--- config.mk ---
export PLATFORM = asap7
export DESIGN_NAME = shift_issue_reg_flat
export DESIGN_NICKNAME = d
export VERILOG_FILES = /design/src/rtl/shift_issue_reg_if.sv /design/src/rtl/shift_issue_reg.sv /design/src/flat_wrapper.sv
export SDC_FILE = /design/constraint.sdc
export NUM_CORES = 1
export LEC_CHECK = 0
export BUFFER_PORTS_ARGS = -buffer_cell BUFx2_ASAP7_75t_R
export CORE_MARGIN = 2
export CORE_UTILIZATION = 25
export CORNER = BC
export CTS_BUF_LIST = BUFx16f_ASAP7_75t_R
export DETAILED_ROUTE_END_ITERATION = 7
export GPL_TIMING_DRIVEN = 0
export HOLD_SLACK_MARGIN = 5.0
export MAX_ROUTING_LAYER = M5
export PLACE_DENSITY = 0.54
export SLEW_MARGIN = 40
export SYNTH_ARGS = -nofsm -noshare
export SYNTH_HDL_FRONTEND = slang
export SYNTH_SLANG_ARGS = --single-unit
--- constraint.sdc ---
# times in ps, capacitances in fF
create_clock -name CLK -period 280 [get_ports CLK]
set_input_delay 28 -clock CLK [delete_from_list [all_inputs] [get_ports CLK]]
set_output_delay 28 -clock CLK [all_outputs]
set_load 3 [all_outputs]
--- src/rtl/shift_issue_reg_if.sv ---
// Bundle of decode-side, write-back and execute-side signals around the
// shift issue register. The slave modport is the register itself.
interface shift_issue_reg_if;
  logic        ID_VALID;
  logic [31:0] ID_INSN;
  logic [31:0] ID_RS1D;
  logic [31:0] ID_RS2D;
  logic        STALL;
  logic        FLUSH;
  logic        WB_WE;
  logic [4:0]  WB_RD;
  logic [31:0] WB_DATA;

  logic        EX_VALID;
  logic        EX_SHIFT;
  logic [4:0]  EX_C;
  logic [31:0] EX_A;
  logic [4:0]  EX_B;
  logic [4:0]  EX_RD;
  logic        EX_WE;
  logic        EX_ILL;

  modport master (
    output ID_VALID, ID_INSN, ID_RS1D, ID_RS2D, STALL, FLUSH,
           WB_WE, WB_RD, WB_DATA,
    input  EX_VALID, EX_SHIFT, EX_C, EX_A, EX_B, EX_RD, EX_WE, EX_ILL
  );

  modport slave (
    input  ID_VALID, ID_INSN, ID_RS1D, ID_RS2D, STALL, FLUSH,
           WB_WE, WB_RD, WB_DATA,
    output EX_VALID, EX_SHIFT, EX_C, EX_A, EX_B, EX_RD, EX_WE, EX_ILL
  );
endinterface

--- src/rtl/shift_issue_reg.sv ---
// Decode-to-execute register for RV32I shifts: decodes the shift control code,
// forwards same-cycle write-backs into the operands, and honours stall/flush.
module shift_issue_reg (
  input  logic             CLK,
  input  logic             RST_X,
  shift_issue_reg_if.slave bus
);

  localparam logic [4:0] C_NONE = 5'b10000;
  localparam logic [4:0] C_SLL  = 5'b10001;
  localparam logic [4:0] C_SRL  = 5'b10011;
  localparam logic [4:0] C_SRA  = 5'b10010;
  localparam logic [6:0] OPC_R  = 7'b0110011;
  localparam logic [6:0] OPC_I  = 7'b0010011;
  localparam logic [2:0] F3_SL  = 3'b001;
  localparam logic [2:0] F3_SR  = 3'b101;
  localparam logic [6:0] F7_STD = 7'b0000000;
  localparam logic [6:0] F7_ALT = 7'b0100000;

  // Register-file value for idx, overridden by a write-back landing this cycle.
  function automatic logic [31:0] fwd_operand(
    input logic [4:0]  idx,
    input logic [31:0] rf_data,
    input logic        wb_we,
    input logic [4:0]  wb_rd,
    input logic [31:0] wb_data
  );
    if (idx == 5'd0)                 return 32'd0;
    else if (wb_we && (wb_rd == idx)) return wb_data;
    else                             return rf_data;
  endfunction

  logic [6:0]  w_opc;
  logic [2:0]  w_f3;
  logic [6:0]  w_f7;
  logic [4:0]  w_rs1;
  logic [4:0]  w_rs2;
  logic [4:0]  w_rd;
  logic        w_is_r;
  logic        w_is_i;
  logic        w_shift_cls;
  logic        w_legal;
  logic        w_ill;
  logic [4:0]  w_c;
  logic [31:0] w_a;
  logic [31:0] w_rs2_op;
  logic [4:0]  w_b;
  logic        w_hold_a_hit;
  logic        w_hold_b_hit;
  logic        w_unused;

  logic        r_valid_p1;
  logic        r_shift_p1;
  logic        r_we_p1;
  logic        r_ill_p1;
  logic [4:0]  r_c_p1;
  logic [31:0] r_a_p1;
  logic [4:0]  r_b_p1;
  logic [4:0]  r_rd_p1;
  logic [4:0]  r_rs1_p1;
  logic [4:0]  r_rs2_p1;
  logic        r_b_reg_p1;

  assign w_opc  = bus.ID_INSN[6:0];
  assign w_rd   = bus.ID_INSN[11:7];
  assign w_f3   = bus.ID_INSN[14:12];
  assign w_rs1  = bus.ID_INSN[19:15];
  assign w_rs2  = bus.ID_INSN[24:20];
  assign w_f7   = bus.ID_INSN[31:25];

  assign w_is_r      = (w_opc == OPC_R);
  assign w_is_i      = (w_opc == OPC_I);
  assign w_shift_cls = (w_is_r || w_is_i) && ((w_f3 == F3_SL) || (w_f3 == F3_SR));

  always_comb begin
    w_c     = C_NONE;
    w_legal = 1'b0;
    if (w_shift_cls) begin
      if ((w_f3 == F3_SL) && (w_f7 == F7_STD)) begin
        w_c     = C_SLL;
        w_legal = 1'b1;
      end else if ((w_f3 == F3_SR) && (w_f7 == F7_STD)) begin
        w_c     = C_SRL;
        w_legal = 1'b1;
      end else if ((w_f3 == F3_SR) && (w_f7 == F7_ALT)) begin
        w_c     = C_SRA;
        w_legal = 1'b1;
      end
    end
  end

  assign w_ill = w_shift_cls && !w_legal;

  assign w_a      = fwd_operand(w_rs1, bus.ID_RS1D, bus.WB_WE, bus.WB_RD, bus.WB_DATA);
  assign w_rs2_op = fwd_operand(w_rs2, bus.ID_RS2D, bus.WB_WE, bus.WB_RD, bus.WB_DATA);
  // I-type shifts take shamt from the immediate, which occupies the rs2 field.
  assign w_b      = w_is_i ? w_rs2 : w_rs2_op[4:0];
  assign w_unused = ^w_rs2_op[31:5];

  // A held entry must not keep a stale operand when its source is written back mid-stall.
  assign w_hold_a_hit = r_valid_p1 && bus.WB_WE && (r_rs1_p1 != 5'd0) &&
                        (bus.WB_RD == r_rs1_p1);
  assign w_hold_b_hit = r_valid_p1 && r_b_reg_p1 && bus.WB_WE && (r_rs2_p1 != 5'd0) &&
                        (bus.WB_RD == r_rs2_p1);

  // ---- decode -> execute stage boundary ----
  always_ff @(posedge CLK or negedge RST_X) begin
    if (!RST_X) begin
      r_valid_p1 <= 1'b0;
      r_shift_p1 <= 1'b0;
      r_we_p1    <= 1'b0;
      r_ill_p1   <= 1'b0;
      r_c_p1     <= C_NONE;
      r_a_p1     <= 32'd0;
      r_b_p1     <= 5'd0;
      r_rd_p1    <= 5'd0;
      r_rs1_p1   <= 5'd0;
      r_rs2_p1   <= 5'd0;
      r_b_reg_p1 <= 1'b0;
    end else if (bus.FLUSH) begin
      r_valid_p1 <= 1'b0;
      r_shift_p1 <= 1'b0;
      r_we_p1    <= 1'b0;
      r_ill_p1   <= 1'b0;
      r_c_p1     <= C_NONE;
    end else if (bus.STALL) begin
      if (w_hold_a_hit) r_a_p1 <= bus.WB_DATA;
      if (w_hold_b_hit) r_b_p1 <= bus.WB_DATA[4:0];
    end else begin
      r_valid_p1 <= bus.ID_VALID;
      r_shift_p1 <= bus.ID_VALID && w_legal;
      r_we_p1    <= bus.ID_VALID && w_legal && (w_rd != 5'd0);
      r_ill_p1   <= bus.ID_VALID && w_ill;
      r_c_p1     <= bus.ID_VALID ? w_c : C_NONE;
      r_a_p1     <= w_a;
      r_b_p1     <= w_b;
      r_rd_p1    <= w_rd;
      r_rs1_p1   <= w_rs1;
      r_rs2_p1   <= w_rs2;
      r_b_reg_p1 <= !w_is_i;
    end
  end

  assign bus.EX_VALID = r_valid_p1;
  assign bus.EX_SHIFT = r_shift_p1;
  assign bus.EX_WE    = r_we_p1;
  assign bus.EX_ILL   = r_ill_p1;
  assign bus.EX_C     = r_c_p1;
  assign bus.EX_A     = r_a_p1;
  assign bus.EX_B     = r_b_p1;
  assign bus.EX_RD    = r_rd_p1;

endmodule

--- src/flat_wrapper.sv ---
// flat-port wrapper written by rule: the top's interface ports become plain ports
module shift_issue_reg_flat 
  (CLK, RST_X, bus_ID_VALID, bus_ID_INSN, bus_ID_RS1D, bus_ID_RS2D, bus_STALL, bus_FLUSH, bus_WB_WE, bus_WB_RD, bus_WB_DATA, bus_EX_VALID, bus_EX_SHIFT, bus_EX_C, bus_EX_A, bus_EX_B, bus_EX_RD, bus_EX_WE, bus_EX_ILL);
  shift_issue_reg_if bus_i ();
  input  logic CLK;
  input  logic RST_X;
  input wire logic [$bits(bus_i.ID_VALID)-1:0] bus_ID_VALID;
  input wire logic [$bits(bus_i.ID_INSN)-1:0] bus_ID_INSN;
  input wire logic [$bits(bus_i.ID_RS1D)-1:0] bus_ID_RS1D;
  input wire logic [$bits(bus_i.ID_RS2D)-1:0] bus_ID_RS2D;
  input wire logic [$bits(bus_i.STALL)-1:0] bus_STALL;
  input wire logic [$bits(bus_i.FLUSH)-1:0] bus_FLUSH;
  input wire logic [$bits(bus_i.WB_WE)-1:0] bus_WB_WE;
  input wire logic [$bits(bus_i.WB_RD)-1:0] bus_WB_RD;
  input wire logic [$bits(bus_i.WB_DATA)-1:0] bus_WB_DATA;
  output wire logic [$bits(bus_i.EX_VALID)-1:0] bus_EX_VALID;
  output wire logic [$bits(bus_i.EX_SHIFT)-1:0] bus_EX_SHIFT;
  output wire logic [$bits(bus_i.EX_C)-1:0] bus_EX_C;
  output wire logic [$bits(bus_i.EX_A)-1:0] bus_EX_A;
  output wire logic [$bits(bus_i.EX_B)-1:0] bus_EX_B;
  output wire logic [$bits(bus_i.EX_RD)-1:0] bus_EX_RD;
  output wire logic [$bits(bus_i.EX_WE)-1:0] bus_EX_WE;
  output wire logic [$bits(bus_i.EX_ILL)-1:0] bus_EX_ILL;
  assign bus_i.ID_VALID = bus_ID_VALID;
  assign bus_i.ID_INSN = bus_ID_INSN;
  assign bus_i.ID_RS1D = bus_ID_RS1D;
  assign bus_i.ID_RS2D = bus_ID_RS2D;
  assign bus_i.STALL = bus_STALL;
  assign bus_i.FLUSH = bus_FLUSH;
  assign bus_i.WB_WE = bus_WB_WE;
  assign bus_i.WB_RD = bus_WB_RD;
  assign bus_i.WB_DATA = bus_WB_DATA;
  assign bus_EX_VALID = bus_i.EX_VALID;
  assign bus_EX_SHIFT = bus_i.EX_SHIFT;
  assign bus_EX_C = bus_i.EX_C;
  assign bus_EX_A = bus_i.EX_A;
  assign bus_EX_B = bus_i.EX_B;
  assign bus_EX_RD = bus_i.EX_RD;
  assign bus_EX_WE = bus_i.EX_WE;
  assign bus_EX_ILL = bus_i.EX_ILL;
  shift_issue_reg u_core (.CLK(CLK), .RST_X(RST_X), .bus(bus_i));
endmodule
--- asap7_excerpts/config.mk ---
# Some lines of asap7/config.mk
# The design's config.mk overrides what is set with ?=.
export DONT_USE_CELLS          = *x1p*_ASAP7* *xp*_ASAP7*
export DONT_USE_CELLS          += SDF* ICG*
export PLACE_DENSITY ?= 0.60
export MIN_ROUTING_LAYER       ?= M2
export MIN_CLK_ROUTING_LAYER   ?= M4
export MAX_ROUTING_LAYER       ?= M7
--- asap7_excerpts/tech.lef ---
# Some lines of asap7/lef/asap7_tech_1x_201209.lef
LAYER M1
  TYPE ROUTING ;
  DIRECTION VERTICAL ;
  PITCH 0.036 ;
  WIDTH 0.018 ;
END M1
LAYER M2
  TYPE ROUTING ;
  DIRECTION HORIZONTAL ;
  WIDTH 0.018 ;
  PITCH 0.045 0.036 ;
END M2
LAYER M3
  TYPE ROUTING ;
  DIRECTION VERTICAL ;
  PITCH 0.036 ;
  WIDTH 0.018 ;
END M3
LAYER M4
  TYPE ROUTING ;
  DIRECTION HORIZONTAL ;
  PITCH 0.048 ;
  WIDTH 0.024 ;
END M4
LAYER M5
  TYPE ROUTING ;
  DIRECTION VERTICAL ;
  PITCH 0.048 ;
  WIDTH 0.024 ;
END M5
LAYER M6
  TYPE ROUTING ;
  DIRECTION HORIZONTAL ;
  PITCH 0.064 ;
  WIDTH 0.032 ;
END M6
LAYER M7
  TYPE ROUTING ;
  DIRECTION VERTICAL ;
  PITCH 0.064 ;
  WIDTH 0.032 ;
  TYPE ROUTING ;
  DIRECTION VERTICAL ;
END M7
# Some lines of asap7/lef/asap7sc7p5t_28_R_1x_220121a.lef
SITE asap7sc7p5t
  CLASS CORE ;
  SIZE 0.054 BY 0.270 ;
END asap7sc7p5t
--- asap7_excerpts/setRC.tcl ---
# Some lines of asap7/setRC.tcl
# Resistance in kohm and capacitance in fF, per um of wire. Final timing uses extracted values instead.
set_layer_rc -layer M2 -resistance 4.62311E-02 -capacitance 1.84542E-01
set_layer_rc -layer M3 -resistance 3.63251E-02 -capacitance 1.53955E-01
set_layer_rc -layer M4 -resistance 2.03083E-02 -capacitance 1.89434E-01
set_layer_rc -layer M5 -resistance 1.93005E-02 -capacitance 1.71593E-01
set_layer_rc -layer M6 -resistance 1.18619E-02 -capacitance 1.76146E-01
set_layer_rc -layer M7 -resistance 1.25311E-02 -capacitance 1.47030E-01
set_wire_rc -signal -resistance 3.23151E-02 -capacitance 1.73323E-01
set_wire_rc -clock -resistance 5.13971E-02 -capacitance 1.44549E-01
--- asap7_excerpts/cells.lib ---
/* Excerpt of the cell library that the flow read, with its values unchanged. It holds, for a
   selection of cell families, the type with the most total area after synthesis of run 1. Some
   cells of the worst setup path after layout of run 1 are included. Delay tables are given for some
   arcs of that path, cut to the rows and columns near its slews and loads. Where several tables fit
   an arc's edges, the slowest sets its delay; tables that set no delay on this path are left out.
   The other tables are samples, cut to their first index points. Units and nominal conditions, the
   same in each file, are given once. Other cells, attributes and tables are omitted. */
/* asap7/lib/NLDM/asap7sc7p5t_AO_RVT_FF_nldm_211120.lib.gz */
library (asap7sc7p5t_AO_RVT_FF_nldm_211120) {
  delay_model : table_lookup;
  capacitive_load_unit (1,ff);
  leakage_power_unit : "1pW";
  time_unit : "1ps";
  voltage_unit : "1V";
  input_threshold_pct_fall : 50;
  input_threshold_pct_rise : 50;
  nom_temperature : 0;
  nom_voltage : 0.77;
  output_threshold_pct_fall : 50;
  output_threshold_pct_rise : 50;
  slew_lower_threshold_pct_fall : 10;
  slew_lower_threshold_pct_rise : 10;
  slew_upper_threshold_pct_fall : 90;
  slew_upper_threshold_pct_rise : 90;
  operating_conditions (PVT_0P77V_0C) {
    process : 1;
    temperature : 0;
    voltage : 0.77;
  }
  lu_table_template (delay_template_7x7_x1) {
    variable_1 : input_net_transition;
    variable_2 : total_output_net_capacitance;
  }
  power_lut_template (power_template_7x7_x1) {
    variable_1 : input_transition_time;
    variable_2 : total_output_net_capacitance;
  }
  cell (AOI21x1_ASAP7_75t_R) {
    area : 0.11664;
    pin (Y) {
      direction : output;
      function : "(!A1 * !B) + (!A2 * !B)";
      timing () {
        related_pin : "B";
        timing_sense : negative_unate;
        timing_type : combinational;
        when : "(A1 * !A2)";
        cell_fall (delay_template_7x7_x1) {
          index_1 ("5, 10, 20");
          index_2 ("0.72, 1.44");
          values ( \
            "5.20291, 6.55455", \
            "6.48864, 8.12205", \
            "8.177, 10.2935" \
          );
        }
      }
    }
    pin (A1) {
      direction : input;
      capacitance : 1.23979;
    }
    pin (A2) {
      direction : input;
      capacitance : 1.08977;
    }
    pin (B) {
      direction : input;
      capacitance : 1.24162;
    }
  }
  cell (AOI221x1_ASAP7_75t_R) {
    area : 0.20412;
    leakage_power () {
      value : 61.2019;
    }
    pin (Y) {
      direction : output;
      function : "(!A1 * !B1 * !C) + (!A1 * !B2 * !C) + (!A2 * !B1 * !C) + (!A2 * !B2 * !C)";
      internal_power () {
        related_pin : "C";
        when : "(!A1 * !A2 * !B1 * !B2)";
        rise_power (power_template_7x7_x1) {
          index_1 ("5, 10, 20");
          index_2 ("0.72, 1.44");
          values ( \
            "0.271963, 0.275277", \
            "0.265318, 0.268745", \
            "0.264498, 0.267026" \
          );
        }
      }
    }
    pin (A1) {
      direction : input;
      capacitance : 0.975663;
    }
    pin (A2) {
      direction : input;
      capacitance : 0.929709;
    }
    pin (B1) {
      direction : input;
      capacitance : 0.978058;
    }
    pin (B2) {
      direction : input;
      capacitance : 0.937198;
    }
    pin (C) {
      direction : input;
      capacitance : 0.953341;
    }
  }
}
/* asap7/lib/NLDM/asap7sc7p5t_INVBUF_RVT_FF_nldm_220122.lib.gz */
library (asap7sc7p5t_INVBUF_RVT_FF_nldm_211120) {
  lu_table_template (delay_template_7x7_x1) {
    variable_1 : input_net_transition;
    variable_2 : total_output_net_capacitance;
  }
  cell (BUFx2_ASAP7_75t_R) {
    area : 0.0729;
    pin (Y) {
      direction : output;
      function : "A";
      timing () {
        related_pin : "A";
        timing_sense : positive_unate;
        timing_type : combinational;
        cell_rise (delay_template_7x7_x1) {
          index_1 ("10, 20");
          index_2 ("1.44, 2.88");
          values ( \
            "14.375, 16.6819", \
            "17.1077, 19.4002" \
          );
        }
      }
    }
    pin (A) {
      direction : input;
      capacitance : 0.577042;
    }
  }
  cell (INVx1_ASAP7_75t_R) {
    area : 0.04374;
    leakage_power () {
      value : 32.6162;
    }
    pin (Y) {
      direction : output;
      function : "!A";
    }
    pin (A) {
      direction : input;
      capacitance : 0.683716;
    }
  }
}
/* asap7/lib/NLDM/asap7sc7p5t_OA_RVT_FF_nldm_211120.lib.gz */
library (asap7sc7p5t_OA_RVT_FF_nldm_211120) {
  lu_table_template (delay_template_7x7_x1) {
    variable_1 : input_net_transition;
    variable_2 : total_output_net_capacitance;
  }
  cell (OA21x2_ASAP7_75t_R) {
    area : 0.10206;
    pin (Y) {
      direction : output;
      function : "(A1 * B) + (A2 * B)";
      timing () {
        related_pin : "A2";
        timing_sense : positive_unate;
        timing_type : combinational;
        cell_fall (delay_template_7x7_x1) {
          index_1 ("5, 10, 20, 40");
          index_2 ("1.44, 2.88");
          values ( \
            "16.8908, 19.3758", \
            "18.2879, 20.7219", \
            "21.2878, 23.7336", \
            "25.9783, 28.526" \
          );
        }
      }
    }
    pin (A1) {
      direction : input;
      capacitance : 0.618357;
    }
    pin (A2) {
      direction : input;
      capacitance : 0.64849;
    }
    pin (B) {
      direction : input;
      capacitance : 0.636321;
    }
  }
}
/* asap7/lib/NLDM/asap7sc7p5t_SIMPLE_RVT_FF_nldm_211120.lib.gz */
library (asap7sc7p5t_SIMPLE_RVT_FF_nldm_250407) {
  lu_table_template (delay_template_7x7) {
    variable_1 : input_net_transition;
    variable_2 : total_output_net_capacitance;
  }
  cell (OR5x1_ASAP7_75t_R) {
    area : 0.11664;
    pin (Y) {
      direction : output;
      function : "(A) + (B) + (C) + (D) + (E)";
      timing () {
        related_pin : "D";
        timing_sense : positive_unate;
        timing_type : combinational;
        cell_fall (delay_template_7x7) {
          index_1 ("10, 20, 40");
          index_2 ("0.72, 1.44");
          values ( \
            "31.9488, 35.1254", \
            "33.6021, 36.7786", \
            "36.3921, 39.5975" \
          );
        }
      }
    }
    pin (A) {
      direction : input;
      capacitance : 0.56734;
    }
    pin (B) {
      direction : input;
      capacitance : 0.522478;
    }
    pin (C) {
      direction : input;
      capacitance : 0.520474;
    }
    pin (D) {
      direction : input;
      capacitance : 0.52088;
    }
    pin (E) {
      direction : input;
      capacitance : 0.561649;
    }
  }
  cell (XNOR2x2_ASAP7_75t_R) {
    area : 0.16038;
    cell_leakage_power : 154.365;
    leakage_power () {
      value : 154.365;
    }
    pin (Y) {
      direction : output;
      function : "(A * B) + (!A * !B)";
    }
    pin (A) {
      direction : input;
      capacitance : 1.08224;
    }
    pin (B) {
      direction : input;
      capacitance : 1.01434;
    }
  }
}
/* asap7/lib/NLDM/asap7sc7p5t_SEQ_RVT_FF_nldm_220123.lib */
library (asap7sc7p5t_SEQ_RVT_FF_nldm_220123) {
  lu_table_template (delay_template_7x7) {
    variable_1 : input_net_transition;
    variable_2 : total_output_net_capacitance;
  }
  power_lut_template (passive_power_template_7x1) {
    variable_1 : input_transition_time;
  }
  cell (DFFASRHQNx1_ASAP7_75t_R) {
    area : 0.37908;
    leakage_power () {
      value : 190.671;
    }
    pin (QN) {
      direction : output;
      function : "IQN";
      timing () {
        related_pin : "CLK";
        timing_sense : non_unate;
        timing_type : rising_edge;
        cell_fall (delay_template_7x7) {
          index_1 ("5, 10");
          index_2 ("2.88, 5.76");
          values ( \
            "46.7566, 56.3899", \
            "48.2945, 57.9249" \
          );
        }
      }
    }
    pin (CLK) {
      direction : input;
      capacitance : 0.503152;
      internal_power () {
        when : "(!D * !RESETN * !SETN * !QN)";
        rise_power (passive_power_template_7x1) {
          index_1 ("5, 10, 20");
          values ( \
            "0.3345, 0.32966, 0.324972" \
          );
        }
      }
    }
    pin (D) {
      direction : input;
      capacitance : 0.623429;
    }
    pin (RESETN) {
      direction : input;
      capacitance : 0.802909;
    }
    pin (SETN) {
      direction : input;
      capacitance : 1.16446;
    }
    ff (IQN,IQNN) {
      clear : "!SETN";
      clocked_on : "CLK";
      next_state : "!D";
      preset : "!RESETN";
    }
  }
}
# After elaboration in Yosys (flattened, before gate mapping)

Cells that the tools add are included.

Flip-flop bits (word level): 62
Input port bits: 139
Output and inout port bits: 51
Logic and storage cells: 83

Eq/ne operators: 12
Muxes and demuxes: 28
Bitwise gates (word level): 2
Reduce and logical (&&, ||, !) cells: 30

Operators with widths:

| kind               | number |
|---|---|
| $mux 32            | 4 |
| $mux 5             | 11 |
| $eq 5x5->1         | 4 |
| $logic_and 1x1->1  | 17 |
| $reduce_bool 5->1  | 3 |
| $eq 7x6->1 const B | 2 |
| $mux 1             | 12 |
| $logic_not 5->1    | 2 |
| $eq 7x5->1 const B | 1 |
| $logic_not 7->1    | 1 |
| $ne 2x1->1 const B | 3 |
| $reduce_and 2->1   | 3 |
| $eq 3x1->1 const B | 1 |
| $eq 3x3->1 const B | 1 |
| $logic_not 1->1    | 2 |
| $logic_or 1x1->1   | 2 |
| $mux 2             | 1 |
| $not 1->1          | 2 |

# Longest topological paths before layout

Gate-level depths: netlist of run 1.

Word-level depth: 11
Mapped depth: 8
Depth with buffers taken out: 6

# Least setup slack after synthesis of run 1

OpenSTA, ideal clock, no wires.

Kind: reg-to-reg
Start point: register u_core.r_rs1_p1[3]
End point: register u_core.r_a_p1[0] (netlist: u_core.bus.EX_A[0])
Setup time: 15.3 ps
Arrival: 190.0 ps
Required time: 264.7 ps
Setup slack: 74.8 ps
Cell stages (with the launch flop): 8
Buffers on the path: 2
Clock period less this slack: 205.2 ps
Cell sequence: DFFASRHQNx1 > XNOR2x1 > OR4x1 > OR5x1 > OA21x2 > BUFx12f > BUFx4f > AOI21x1

Longest elaborated chain between the ends: 5
Elaborated cells between the ends (all ways): 6
Those cells by class: 2 x eq/ne; 4 x reduce/logical

RTL lines:

| item                                  | line                   | RTL |
|---|---|---|
| start, declared                       | shift_issue_reg.sv:60  | `logic [4:0] r_rs1_p1;` |
| start signal, assigned                | shift_issue_reg.sv:138 | `r_rs1_p1 <= w_rs1;` |
| $reduce_bool 5->1                     | shift_issue_reg.sv:101 | `assign w_hold_a_hit = r_valid_p1 && bus.WB_WE && (r_rs1_p1 != 5'd0) &&` |
| $logic_and 1x1->1                     | shift_issue_reg.sv:101 |  |
| $logic_and 1x1->1 (*)                 | shift_issue_reg.sv:101 |  |
| $ne 2x1->1 (no source line) (*)       | -                      |  |
| $reduce_and 2->1 (no source line) (*) | -                      |  |
| end signal, assigned                  | shift_issue_reg.sv:127 | `if (w_hold_a_hit) r_a_p1 <= bus.WB_DATA;` |
| end signal, assigned                  | shift_issue_reg.sv:135 | `r_a_p1 <= w_a;` |
| end, declared                         | shift_issue_reg.sv:57  | `logic [31:0] r_a_p1;` |

Mark *: on every way between the ends. The rest lies on a longest branch, timed or not.
A chain may end at the register's enable or synchronous reset.

# Worst setup path in the final report of run 1

Start point: register u_core.r_rs1_p1[3]
End point: register u_core.r_a_p1[29] (netlist: u_core.bus.EX_A[29])

The elaborated chain is that of the path after synthesis.

# Cells and area after synthesis of run 1, for the excerpt's cell types

Cells by type:

| cell             | number | area of all instances (µm²) |
|---|---|---|
| DFFASRHQNx1      | 59     | 22.366 |
| AOI221x1         | 32     | 6.532 |
| AOI21x1          | 33     | 3.849 |
| INVx1            | 56     | 2.449 |
| XNOR2x2          | 13     | 2.085 |
| OA21x2           | 10     | 1.021 |
| OR5x1            | 7      | 0.816 |
| BUFx2            | 9      | 0.656 |
| other types (22) | 110    | 11.372 |
| all cells        | 329    | 51.147 |

# Cell delays on the worst setup path of the routed design of run 1

Extracted parasitics: loads include the wires, and delays are computed at the effective capacitance, not at the whole load.

Kind: reg-to-reg
Clock arrival at the launching flip-flop: 36.9 ps

Arcs:

| cell        | timing arc | transitions  | wire delay to the input (ps) | input transition (ps) | load (fF) | cell delay (ps) |
|---|---|---|---|---|---|---|
| DFFASRHQNx1 | CLK to QN  | rise to fall | 0.0                          | 7.6                   | 4.18      | 51.5 |
| XNOR2x1     | A to Y     | fall to fall | 0.9                          | 35.2                  | 0.84      | 20.5 |
| OR4x1       | D to Y     | fall to fall | 0.1                          | 11.4                  | 0.98      | 27.5 |
| OR5x1       | D to Y     | fall to fall | 0.1                          | 11.2                  | 0.72      | 32.1 |
| OA21x2      | A2 to Y    | fall to fall | 0.0                          | 11.1                  | 2.70      | 20.7 |
| BUFx12f     | A to Y     | fall to fall | 0.1                          | 11.3                  | 16.68     | 16.0 |
| BUFx12f     | A to Y     | fall to fall | 3.6                          | 17.0                  | 11.55     | 16.9 |
| AOI221x1    | C to Y     | fall to rise | 2.0                          | 11.7                  | 0.74      | 10.9 |
| BUFx2       | A to Y     | rise to rise | 0.1                          | 16.3                  | 1.41      | 16.0 |
| AOI21x1     | B to Y     | rise to fall | 0.1                          | 7.7                   | 0.92      | 6.3 |

Arrival: 262.3 ps
Required time: 310.0 ps
Setup slack: 47.6 ps

==> results of run 1 <==
-- critical path: cells and delay by family, from the launching register on --
family,cells,cell delay (ps)
AO/OA/AOI/OAI,3,38
XOR/XNOR,1,20
buffers and inverters,3,49
flip-flops,1,51
AND/OR/NAND/NOR,2,60
-- area by class of cell --
type	instances	share of cell area [%]
Tie cell	62	3.60
Inverter	56	3.25
Clock buffer	9	3.83
Tap cell	104	4.02
Multi-Input combinational cell	190	31.4
Buffer	22	3.42
Timing Repair Buffer	203	20.3
Clock inverter	6	0.541
Sequential cell	59	29.7
-- metrics by stage --
step / instance area [sq um] / hold WS, ps / std cells
6_report: 75.4 / 6.87 / 711
5_1_grt: 75.4 / 5.18 / 711
4_1_cts: 75.3 / 5.06 / 710
3_5_place_dp: 69.0 / 38.7 / 653
3_3_place_gp: 68.3 / 39.1 / 651
2_1_floorplan: 53.8 / 11.1 / 389
-- routing by layer --
layer,part of all wire [%],up-vias,GRT usage [%]
M7,0,-,-
M5,6.2,0,2.79
M6,0,0,-
M1,-,1636,-
M2,39,2329,12.4
M3,42,295,9.97
M4,13,81,3.51
-- synthesized netlist by cell type (all sizes together) --
cell type and count:
OR2 1, AOI221 32, AO22 5, NAND2 3, BUF 22, AOI21 33
OR4 2, AND4 5, TIEHI 1, AO32 2, AO21 23, DFFASRHQN 59
NOR3 1, AO33 3, INV 56, OA211 1, OAI21 1, AND2 11
XNOR2 17, NOR2 16, TIELO 1, OR5 7, AND3 12, OR3 5
OA21 10
-- logic make-up (layout without fill, tap and decap cells) --
kind of cell    Yosys count  in the layout
simple gates             63             63
flops                    59             59
xor+xnor                 17             17
buf+inv                  78            296
compound gates          110            110
other cells               2             62
-- worst paths after layout --
check	from	end	cells past startpoint
max	u_core.r_rs1_p1[3]	u_core.bus.EX_A[29]	9
max in group asynchronous	RST_X	u_core.bus.EX_A[2]	3
min	bus_WB_DATA[16]	u_core.bus.EX_A[16]	3
min in group asynchronous	RST_X	u_core.bus.EX_A[22]	2
min reg2reg	u_core.bus.EX_A[23]	u_core.bus.EX_A[23]	1
max reg2reg	u_core.r_rs1_p1[3]	u_core.bus.EX_A[29]	9
-- timing repair --
action	4_1_cts	5_1_grt
hold buffers	42	1
setup endpoints to repair	0	0
hold endpoints to repair	45	1
setup buffers	0	0
-- where the power goes --
group	leakage (nW)	internal, W	switching, W
logic	26.4	0.000140	0.000150
clock network	3.20	0.000299	0.000159
registers	6.95	0.000314	0.0000322
-- sequential cells by signal, summed over array words and instances, names as in the netlist --
register and cells:
u_core.r_b_reg_p1 1, u_core.bus.EX_ILL 1, u_core.r_rs2_p1 5, u_core.bus.EX_WE 1
u_core.bus.EX_B 5, u_core.bus.EX_SHIFT 1, u_core.bus.EX_RD 5, u_core.r_rs1_p1 5
u_core.bus.EX_A 32, u_core.bus.EX_C 2, u_core.bus.EX_VALID 1
==> out/results.ini, run 1 <==
[run_status]
status=finished clean

[pwr]
finalPower_w=0.00110
irDropWorstVdd_uv=4720
power.density_nw_per_um2=14500
leakage_nw=36.6

[critical_path]
cp_common_cell=BUFx12f
end_kind=flip-flop
crit_type=reg2reg
cp.arrival_ps=262
ff2ff_setup_slack_ps=48
crit_chain=XNOR2x1 -> OR4x1 -> OR5x1 -> OA21x2 -> BUFx12f -> BUFx12f -> AOI221x1 -> BUFx2 -> AOI21x1
cp.required_ps=310
cpPeakStageDelay_ps=51
cp_slowest_cell=DFFASRHQNx1
start_kind=flip-flop
path_max_fanout=10

[cells_and_area]
multi_input_area_sq_um=23.7
regArea_sq_um=22.4
fillCellCount=958
finalNetCount=742
area_delta_synth_final_pct=47.4
diodes=0
final_cell_mix=BUFx2, TIEHIx1, DFFASRHQNx1
layout_commonest_cell=BUFx2
drive_above_1_share_pct=46.1
fin_util_pct=37.8

[yosys]
syn_inst=329
synth_seq_cells=59
yosysTopAreaCell=DFFASRHQNx1
synth_area_leaders=DFFASRHQNx1, AOI221x1, AOI21x1
synth_compound_area_share_pct=29.3
yosys.area_share.xor_xnor_pct=5.44
ys_seq_area_share_pct=43.7
synth_comb_area_leader=compound AO/OA/AOI/OAI gates
synthAdderAreaFrac_pct=0
yosys.area_share.simple_pct=11.5
synth_top_cell_area_share_pct=43.7
synth_warnings=1
postSynthAreaPerCell_sq_um=0.155
synth_area_sq_um=51.1
synth.distinct_cells=30

[die]
initial_core_util_pct=25.7
io_pins=190
row_count=52
core_area_sq_um=199
die_x_um=18.3
die_h_um=18.3
fp.dieArea_sq_um=335

[drt]
ant_nets=0
dr_total_vias=4341
firstDrtPassIters=3
wire_per_inst_um=2.27
wl_m2_um=636
drtIter0Drc=65
drc=0
wl_m3_um=671
viasPerCell=6.11
route.m4.wl_um=207
wl_mm=1.62

[sta]
final_hold_viol_count=0
rsz0062_at_grt=no
slew_headroom_pct=76.3
worstMarginPinSlew_ps=76.0
finClkSkew_ps=3.71
setup_violations=0
tns_ps=0
slew_viol_final=0
post-route-period-util_pct=83.0
fin_ws_ps=47.6
period_needed_ps=232
max_freq_mhz=4300

[global_route]
grt_pass1_wl_mm=2.43
grt_pass1_vias=4197
gr-usage-all-layers_pct=7.53
grt_max_degree=23
grt.overflow.total=0

[cts]
cts_resized=0
cts_buffers=9
clkSlewWorstSetupHoldPaths_ps=8
clk_latency_ps=38
clock-root-buffer=BUFx16f
cts_tree=built
h-tree-depth=3
cts.sinks=59
cts_max_path_buffers=2

[job]
cap_violations=0

[hold_path]
hold_class=in2reg

[place]
place.gp.congestion=0.585
place_hpwl_mm=1.33
portBuffers=158
pre_cts_ws_ps=60.6

Power figures use the tool's default switching activity.
==> inputs of run 2 (changes only) <==
--- a/config.mk
+++ b/config.mk
@@ -5,6 +5,7 @@
 export SDC_FILE = /design/constraint.sdc
 export NUM_CORES = 1
 export LEC_CHECK = 0
+export ABC_AREA = 1
 export BUFFER_PORTS_ARGS = -buffer_cell BUFx2_ASAP7_75t_R
 export CORE_MARGIN = 2
 export CORE_UTILIZATION = 25
@@ -14,7 +15,7 @@
 export GPL_TIMING_DRIVEN = 0
 export HOLD_SLACK_MARGIN = 5.0
 export MAX_ROUTING_LAYER = M5
-export PLACE_DENSITY = 0.54
+export PLACE_DENSITY = 0.52
 export SLEW_MARGIN = 40
 export SYNTH_ARGS = -nofsm -noshare
 export SYNTH_HDL_FRONTEND = slang
==> constraint.sdc (replaced) <==
# times in ps, capacitances in fF
create_clock -name CLK -period 240 [get_ports CLK]
set_input_delay 24 -clock CLK [delete_from_list [all_inputs] [get_ports CLK]]
set_output_delay 24 -clock CLK [all_outputs]
set_load 3 [all_outputs]
==> run 2 against run 1 <==
Compared with the run above: clock skew decreased by 1.2 ps; clock power increased by 16%; synthesized cell count increased by 57%; setup slack got worse by 10 ps; maximum frequency increased by 15%; count of clock-buffer cells in the layout unchanged; sequential share of layout area decreased by 4.5 points; worst hold slack got worse by 1.4 ps; global-route usage increased by 0.47 points; critical path type unchanged.
==> out/results.ini, run 2 <==
[yosys]
postSynthAreaPerCell_sq_um=0.125  ; -19%
yosysTopAreaCell=DFFASRHQNx1
post-synth-top-count-cell=AO21x1
ys_seq_area_share_pct=34.5  ; -9.3 points
synth_warnings=1  ; unchanged
synth.distinct_cells=30  ; unchanged
synthTopCellsByCount=AO21x1, INVx1, NOR2x1, NAND2x1, DFFASRHQNx1
synth_ff_type=DFFASRHQNx1
synth_seq_cells=59  ; unchanged
synth_top_cell_area_share_pct=34.5  ; -9.3 points
synth-async-reset-ratio_pct=100  ; unchanged
synth_area_leaders=DFFASRHQNx1, AO21x1, NOR2x1
syn_inst=518  ; +57%
synth_area_sq_um=64.9  ; +27%

[critical_path]
path_max_fanout=10  ; unchanged
crit_chain=XOR2x2 -> NAND2x1 -> NOR2x1 -> AND2x2 -> AOI21x1 -> BUFx6f -> NAND2x1 -> OAI21x1
cp_slowest_cell=DFFASRHQNx1
cp.arrival_ps=225  ; -37 ps
ff2ff_setup_slack_ps=37  ; -10 ps
cp_top_family=simple AND/OR/NAND/NOR gates
crit_type=reg2reg
worstReg2RegEnd=u_core.bus.EX_A[26]
cpPeakStageDelay_ps=49  ; -2 ps
start_kind=flip-flop
reg2regPathDepth=8  ; -1
end_kind=flip-flop
path_buf_inv=1  ; -2
cp_common_cell=NAND2x1
rr_startpoint=u_core.r_rs1_p1[0]
cp.required_ps=263  ; -47 ps

[pwr]
switching_share_pct=34.3  ; +3.2 points
clkPwrFrac_pct=39.8  ; -2.1 points
p_seq_share_pct=27.8  ; -3.8 points
p_int_w=0.000883  ; +17%
irDropWorstVdd_uv=7140  ; +51%
finalPower_w=0.00134  ; +23%
p_switching_w=0.000462  ; +35%
combPwrFrac_pct=32.5  ; +6.0 points
power.density_nw_per_um2=15100  ; +4.2%
leakage_nw=43.8  ; +20%

[sta]
worstMarginPinSlew_ps=167  ; +90.6 ps
finClkSkew_ps=2.54  ; -1.17 ps
rsz0062_at_grt=no
slew_viol_final=0  ; unchanged
holdWs_ps=5.43  ; -1.44 ps
post-route-period-util_pct=84.4  ; +1.5 points
period_needed_ps=203  ; -29.7 ps
setup_violations=0  ; unchanged
fin_ws_ps=37.3  ; -10.3 ps
final_hold_viol_count=0  ; unchanged
slew_headroom_pct=47.9  ; -28 points
max_freq_mhz=4930  ; +15%
tns_ps=0  ; unchanged

[cts]
cts_resized=0  ; unchanged
cts_hold_buf=44  ; +4.8%
cts_tree=built
postCtsSetupBuffers=0  ; unchanged
cts_buffers=9  ; unchanged
clock-root-buffer=BUFx16f
clk_latency_ps=38  ; about the same
clkSlewWorstSetupHoldPaths_ps=8  ; about the same
cts_max_path_buffers=2  ; unchanged
h-tree-depth=3  ; unchanged
cts.sinks=59  ; unchanged

[drt]
ant_nets=0  ; unchanged
wl_mm=2.05  ; +27%
wire_per_inst_um=2.25  ; -1.1%
drc=0  ; unchanged
dr_total_vias=5353  ; +23%
firstDrtPassIters=4  ; +1
drtIter0Drc=102  ; +57%
viasPerCell=5.88  ; -3.8%

[die]
io_pins=190  ; unchanged
die_h_um=20.1  ; +9.9%
core_area_sq_um=255  ; +28%
die_x_um=20.1  ; +9.9%
row_count=59  ; +13%
fp.dieArea_sq_um=404  ; +21%
initial_core_util_pct=25.4  ; -0.25 points

[place]
portBuffers=156  ; -1.3%
place.gp.congestion=0.594  ; +1.6%
pre_cts_ws_ps=26.0  ; -34.6 ps
place_hpwl_mm=1.60  ; +20%

[run_status]
status=finished clean

[global_route]
grt_max_degree=60  ; +160%
grt_pass1_wl_mm=3.10  ; +28%
grt_pass1_vias=5268  ; +26%
gr-usage-all-layers_pct=8.00  ; +0.47 points
grt.overflow.total=0  ; unchanged

[cells_and_area]
fillCellCount=1361  ; +42%
final_cell_mix=BUFx2, AO21x1, INVx1
layout_commonest_cell=BUFx2
largest_register_ffs=32  ; unchanged
drive_above_1_share_pct=34.3  ; -12 points
finalNetCount=928  ; +25%
diodes=0  ; unchanged
area_delta_synth_final_pct=36.8

[hold_path]
hold_class=in2async

[job]
cap_violations=0  ; unchanged

-- run 2: stage by stage --
step | area [sq um] | instances | util [%]
after CTS | 88.8 | 911 | 34.7
after global routing | 88.8 | 911 | 34.7
final | 88.8 | 911 | 34.7
after detailed placement | 82.3 | 852 | 32.2
after floorplan | 67.5 | 578 | -
after global placement | 82.3 | 852 | 32.2
-- run 2: power groups by stage --
| stage | combinational (W) | sequential, W | clock [W] |
|---|---|---|---|
| after floorplan | 0.000289 | 0.000375 | 0 |
| after global placement | 0.000425 | 0.000378 | 0 |
| after detailed placement | 0.000426 | 0.000378 | 0 |
| after CTS | 0.000443 | 0.000374 | 0.000544 |
| after global routing | 0.000464 | 0.000376 | 0.000557 |
| final | 0.000436 | 0.000374 | 0.000534 |
-- run 2: logic make-up (layout without fill, tap and decap cells) --
family                 Yosys count  in the layout  synth area share, %
AND/OR/NAND/NOR                155            155                 21.7
XOR/XNOR                        13             13                 3.30
buffers and inverters          106            321                 9.59
other                            2             62                0.135
AO/OA/AOI/OAI                  183            183                 30.8
flip-flops                      59             59                 34.5
-- run 2: how the worst max path moves through the flow --
stage	cells after the start	endpoint	slack [ps]	from
2_1_floorplan	10	u_core.bus.EX_A[10]	51	u_core.bus.EX_VALID
3_3_place_gp	9	u_core.bus.EX_A[10]	25	bus_WB_RD[3]
3_5_place_dp	9	u_core.bus.EX_A[10]	26	bus_WB_RD[3]
4_1_cts	8	u_core.bus.EX_A[28]	38	u_core.r_rs1_p1[0]
5_1_grt	8	u_core.bus.EX_A[24]	29	u_core.r_rs1_p1[0]
6_report	8	u_core.bus.EX_A[26]	37	u_core.r_rs1_p1[0]
-- run 2: layer usage --
layer  GRT usage, %  up-vias  routed length (um)
M7                -        -                   0
M6                -        0                   0
M5             2.13        0                  98
M4             3.60       74                 235
M3             10.5      305                 849
M2             14.1     2816                 863
M1                -     2158                   -
-- run 2: area by class of cell --
type                            instances  area (sq um)  area share, %
Inverter                               71          3.11           3.50
Tie cell                               62          2.71           3.05
Clock inverter                          6         0.335          0.378
Buffer                                 35          3.12           3.51
Multi-Input combinational cell        351          36.2           40.8
Sequential cell                        59          22.4           25.2
Tap cell                              118          3.44           3.88
Clock buffer                            9          2.89           3.25
Timing Repair Buffer                  200          14.6           16.4
